--- config.mk ---
export PLATFORM = asap7
export DESIGN_NAME = efb_cmd_i2c_tx
export DESIGN_NICKNAME = d
export VERILOG_FILES = /design/src/rtl/efb_cmd_i2c_tx.sv
export SDC_FILE = /design/constraint.sdc
export NUM_CORES = 1
export LEC_CHECK = 0
export ABC_AREA = 0
export BUFFER_PORTS_ARGS = -buffer_cell BUFx2_ASAP7_75t_R
export CAP_MARGIN = 10
export CORE_MARGIN = 0.75
export CORE_UTILIZATION = 45
export CORNER = WC
export CTS_BUF_LIST = BUFx16f_ASAP7_75t_R
export CTS_CLUSTER_SIZE = 14
export DETAILED_ROUTE_END_ITERATION = 10
export GPL_ROUTABILITY_DRIVEN = 0
export PLACE_DENSITY = 0.68
export REMOVE_ABC_BUFFERS = 1
export SYNTH_ARGS = -nofsm -noshare
export SYNTH_HDL_FRONTEND = slang
export SYNTH_SLANG_ARGS = --single-unit
--- constraint.sdc ---
# times in ps, capacitances in fF
create_clock -name clk_i -period 420 [get_ports clk_i]
set_clock_uncertainty 15 [all_clocks]
set_input_delay 42 -clock clk_i [delete_from_list [all_inputs] [get_ports clk_i]]
set_output_delay 42 -clock clk_i [all_outputs]
set_load 5 [all_outputs]
--- src/rtl/efb_cmd_i2c_tx.sv ---
// efb_cmd_i2c_tx: I2C single-byte write initiator (START, {DEV_ADDR,W}, command byte, STOP) for the EFB UFM command port
module efb_cmd_i2c_tx #(
    parameter int         CLK_DIV  = 16,
    parameter logic [6:0] DEV_ADDR = 7'h40
) (
    input  logic       clk_i,
    input  logic       resetn_i,
    input  logic       req_i,
    input  logic [7:0] cmd_i,
    input  logic       scl_i,
    input  logic       sda_i,
    output logic       scl_oe_o,
    output logic       sda_oe_o,
    output logic       busy_o,
    output logic       done_o,
    output logic       nack_o
);
    localparam int            CW        = (CLK_DIV > 1) ? $clog2(CLK_DIV) : 1;
    localparam logic [CW-1:0] TOP       = CW'(CLK_DIV - 1);
    localparam logic [7:0]    ADDR_BYTE = {DEV_ADDR, 1'b0};

    typedef enum logic [2:0] {IDLE, START, ADDR, AACK, DATA, DACK, STOP} state_t;

    state_t        state, state_n;
    logic [CW-1:0] cnt, cnt_n;
    logic [1:0]    q, q_n;
    logic [2:0]    bit_cnt, bit_n;
    logic [7:0]    sr, sr_n;
    logic          nack_f, nack_f_n;
    logic          done_n, nack_n;
    logic [1:0]    scl_sync, sda_sync;
    logic          scl_s, sda_s, slot, at_top, tick, tx_bit;

    assign scl_s  = scl_sync[1];
    assign sda_s  = sda_sync[1];
    assign slot   = state inside {ADDR, AACK, DATA, DACK, STOP};
    assign at_top = cnt == TOP;
    assign tick   = at_top && !(slot && q[1] && !scl_s);
    assign tx_bit = (state == ADDR) ? ADDR_BYTE[~bit_cnt] : sr[7];
    assign busy_o = state != IDLE;

    // Bring the open-drain bus levels into the clk_i domain
    always_ff @(posedge clk_i or negedge resetn_i) begin
        if (!resetn_i) begin
            scl_sync <= 2'b11;
            sda_sync <= 2'b11;
        end else begin
            scl_sync <= {scl_sync[0], scl_i};
            sda_sync <= {sda_sync[0], sda_i};
        end
    end

    // Sequencer state, quarter timing, shift register and completion flags
    always_ff @(posedge clk_i or negedge resetn_i) begin
        if (!resetn_i) begin
            state   <= IDLE;
            cnt     <= '0;
            q       <= 2'd0;
            bit_cnt <= 3'd0;
            sr      <= 8'h00;
            nack_f  <= 1'b0;
            done_o  <= 1'b0;
            nack_o  <= 1'b0;
        end else begin
            state   <= state_n;
            cnt     <= cnt_n;
            q       <= q_n;
            bit_cnt <= bit_n;
            sr      <= sr_n;
            nack_f  <= nack_f_n;
            done_o  <= done_n;
            nack_o  <= nack_n;
        end
    end

    // Quarter counter: idle at 0, saturates while a stretching target holds SCL low
    always_comb begin
        cnt_n = (state == IDLE || tick) ? '0 : at_top ? cnt : cnt + CW'(1);
    end

    // Next-state logic: advance one quarter per tick, bytes MSB first, ACK sampled on the slot's last tick
    always_comb begin
        state_n  = state;
        q_n      = q;
        bit_n    = bit_cnt;
        sr_n     = sr;
        nack_f_n = nack_f;
        done_n   = 1'b0;
        nack_n   = 1'b0;
        if (state == IDLE) begin
            if (req_i) begin
                state_n  = START;
                sr_n     = cmd_i;
                nack_f_n = 1'b0;
                q_n      = 2'd0;
                bit_n    = 3'd0;
            end
        end else if (tick) begin
            q_n = q + 2'd1;
            case (state)
                START: if (q == 2'd1) begin
                    q_n     = 2'd0;
                    state_n = ADDR;
                end
                ADDR, DATA: if (q == 2'd3) begin
                    bit_n = bit_cnt + 3'd1;
                    if (state == DATA) sr_n = {sr[6:0], 1'b0};
                    if (bit_cnt == 3'd7) state_n = (state == ADDR) ? AACK : DACK;
                end
                AACK: if (q == 2'd3) begin
                    nack_f_n = sda_s;
                    state_n  = sda_s ? STOP : DATA;
                end
                DACK: if (q == 2'd3) begin
                    nack_f_n = sda_s;
                    state_n  = STOP;
                end
                STOP: if (q == 2'd3) begin
                    state_n = IDLE;
                    done_n  = 1'b1;
                    nack_n  = nack_f;
                end
                default: state_n = IDLE;
            endcase
        end
    end

    // Line drivers: SCL low in the first half of each slot, SDA per START/bit/STOP phase
    always_comb begin
        scl_oe_o = slot && !q[1];
        sda_oe_o = (state == START) ? (q == 2'd1) :
                   (state == ADDR || state == DATA) ? ~tx_bit :
                   (state == STOP) ? (q != 2'd3) : 1'b0;
    end
endmodule

==> impl_metrics.py <==
metrics = {
    "power": {
        "power_switching_uw": 24.2,
        "totalPowerFinal_uw": 103,
        "clockPowerShare": 0.580,
        "p_per_area_nw_per_um2": 3310,
        "leakagePower_nw": 422,
        "irDropWorstVdd_mv": 1.67,
        "seqPwrFrac": 0.365,
        "power.internal_uw": 78.3,
        "switching_share": 0.235,
        "p_comb_frac": 0.055,
    },
    "timing": {
        "setup-violations-final": 14,
        "period_share": 1.04,
        "tightest_slew_ps": 197,
        "setup_ws_ps": -17.1,
        "max_freq_mhz": 2290,
        "slew_violations": 0,
        "setup_tns_ps": -164,
        "rsz0062_at_grt": "yes",
        "slew_headroom": 0.384,
        "post-route-min-period_ps": 437,
        "hold_viol": 0,
    },
    "finish": {
        "fin_nets": 258,
        "utilization": 0.616,
        "regArea_um2": 10.2,
        "synthToLayoutAreaGrowth_pct": 32.9,
        "fill_cells": 262,
        "stdcell_area_um2": 31.1,
        "diodes": 0,
        "final_layout_size_suffix_gt1_frac": 0.434,
        "multiInputGateArea_um2": 11.4,
        "final_common_cell": "BUFx2",
        "final_cell_mix": "BUFx2 (48), DFFASRHQNx1 (27), TIEHIx1 (27)",
    },
    "grt": {
        "gr-total-overflow": 0,
        "first_global_vias": 1746,
        "grt_pass1_wl_um": 760,
        "grt_usage": 0.0769,
        "grt_max_degree": 28,
    },
    "clock_network": {
        "cts_tree": "done",
        "numClockSinks": 27,
        "clk_transition_reported_paths_ps": 17,
        "clock_latency_ps": 52,
        "numCtsBuffers": 3,
        "cts_root_buf": "BUFx16f",
        "clk_path_buf_depth": 2,
        "cts_htree_levels": 1,
    },
    "logic_synthesis": {
        "synth-seq-area-share": 0.438,
        "synth.area.top_cells": "DFFASRHQNx1 (44%), OA21x2 (6.1%), NAND2x1 (5.2%)",
        "synth.avg_cell_area_um2": 0.145,
        "ys_types": 33,
        "yosysWarnings": 1,
        "synth_seq_cells": 27,
        "syn_area_um2": 23.4,
        "synth_cells": 161,
        "synth_top_area_cell": "DFFASRHQNx1",
        "synth_top_area_frac": 0.438,
    },
    "drt": {
        "avgRoutedWirePerCell_um": 1.53,
        "drc": 0,
        "drtIter0Drc": 28,
        "first_pass_iters": 2,
        "viasPerCell": 6.13,
        "dr_total_vias": 1815,
        "routed_wirelength_um": 452,
        "ant_nets": 0,
    },
    "floorplanning": {
        "rows": 26,
        "dieHeight_um": 8.71,
        "start_util": 0.464,
        "core_region_area_um2": 50.4,
        "die_x_um": 8.71,
        "dieArea_um2": 75.8,
        "num_io_pins": 18,
    },
    "setup_path": {
        "crit_type": "register to register",
        "required_ps": 427,
        "critical_path_arrival_ps": 444,
        "r2r_start": "state[2]$_DFFE_PN0P_",
        "crit_start": "state[2]$_DFFE_PN0P_",
        "crit_path_end": "sr[5]$_DFFE_PN0P_",
        "rrSetupSlack_ps": -17,
        "crit_fanout": 7,
        "critPathLaunchType": "register",
        "worst_r2r_path_depth": 6,
        "timing.rr.end": "sr[5]$_DFFE_PN0P_",
        "end_kind": "register",
    },
    "place": {
        "pre_cts_ws_ps": -13.0,
        "dpl_cell_area_um2": 28.6,
        "port_buffers": 17,
        "dp_hpwl_um": 333,
    },
    "job": {
        "max-cap-violations": 0,
    },
    "status": {
        "violations": "negative setup slack",
        "status": "finished with violations",
    },
    "hold_path": {
        "hold_path.class": "input port to register",
        "holdCritStartpoint": "scl_i",
    },
}
-- stage by stage --
step           instances  hold WS [ps]
6_report             296          3.48
5_1_grt              296          2.57
4_1_cts              288          3.29
3_5_place_dp         280          33.9
3_3_place_gp         280          33.7
2_1_floorplan        177         -15.8
-- power by group through the flow --
stage / combinational, mW / sequential (mW) / clock, mW
finish: 0.00567 / 0.0376 / 0.0598
global route: 0.00607 / 0.0375 / 0.0623
CTS: 0.00547 / 0.0376 / 0.0603
detailed placement: 0.00496 / 0.0382 / 0
global placement: 0.00491 / 0.0382 / 0
floorplan: 0.00196 / 0.0382 / 0
-- critical path, cell delays in order (launching register included) --
cell	delay, ps
DFFASRHQNx1	124
OR3x1	63
AND4x2	48
BUFx2	38
OA31x2	57
NAND2x1	26
OA21x2	35
-- per-layer routing --
| metal | vias up | share of wire | track usage | wire length [um] |
|---|---|---|---|---|
| M5 | 0 | 0.018 | 0.0188 | 8 |
| M2 | 1019 | 0.36 | 0.163 | 163 |
| M4 | 12 | 0.062 | 0.0157 | 28 |
| M3 | 92 | 0.56 | 0.172 | 252 |
| M1 | 692 | - | - | - |
| M6 | 0 | 0 | 0 | 0 |
| M7 | - | 0 | 0 | 0 |
-- logic make-up after synthesis --
logic type	synth area share
buffers and inverters	0.0848
flip-flops	0.438
AND/OR/NAND/NOR	0.245
other	0.00187
XOR/XNOR	0.00686
AO/OA/AOI/OAI	0.223
-- worst min path at each step --
stage / to / slack, ps / depth (start not counted)
3_5_place_dp: sda_sync[0]$_DFF_PN1_ / 34 / 1
6_report: scl_sync[0]$_DFF_PN1_ / 3 / 2
4_1_cts: scl_sync[0]$_DFF_PN1_ / 3 / 2
5_1_grt: sda_sync[0]$_DFF_PN1_ / 3 / 2
2_1_floorplan: scl_sync[0]$_DFF_PN1_ / -16 / 0
3_3_place_gp: sda_sync[0]$_DFF_PN1_ / 34 / 1
-- cell usage after synthesis, drive strengths merged --
master	n
OA31	1
NOR2	8
AOI211	2
AND3	7
XOR2	1
TIEHI	1
AND5	1
OR2	5
OR3	8
BUF	10
OR4	2
AO21	14
NAND2	15
DFFASRHQN	27
INV	17
OR5	2
NOR3	2
AO221	2
AO32	1
AND4	3
OAI21	9
OA21	14
AOI22	1
OA211	3
AND2	5
-- registers in the layout (all words and copies together) (netlist names) --
signal,flops
sr,8
cnt,4
bit_cnt,3
state,3
q,2
scl_sync,2
sda_sync,2
done_o,1
nack_f,1
nack_o,1
-- area by class of cell --
class | instances | share of cell area
clock buffer | 3 | 0.0310
inverter | 17 | 0.0253
clock inverter | 1 | 0.00188
tie | 27 | 0.0380
tap | 52 | 0.0488
timing repair buffer | 62 | 0.159
sequential | 27 | 0.329
multi-input combinational | 107 | 0.367
-- timing repair --
| item | in CTS | in global routing |
|---|---|---|
| endpoints found under the hold margin | 2 | 0 |
| setup endpoints to repair | 16 | 20 |
| cloned | 1 | 0 |
| setup buffers | 1 | 8 |
| hold buffers | 2 | 0 |
| gates resized for setup | 5 | 12 |
| pin swaps | 2 | 11 |
Note: power is estimated with default switching activity, not from simulation.
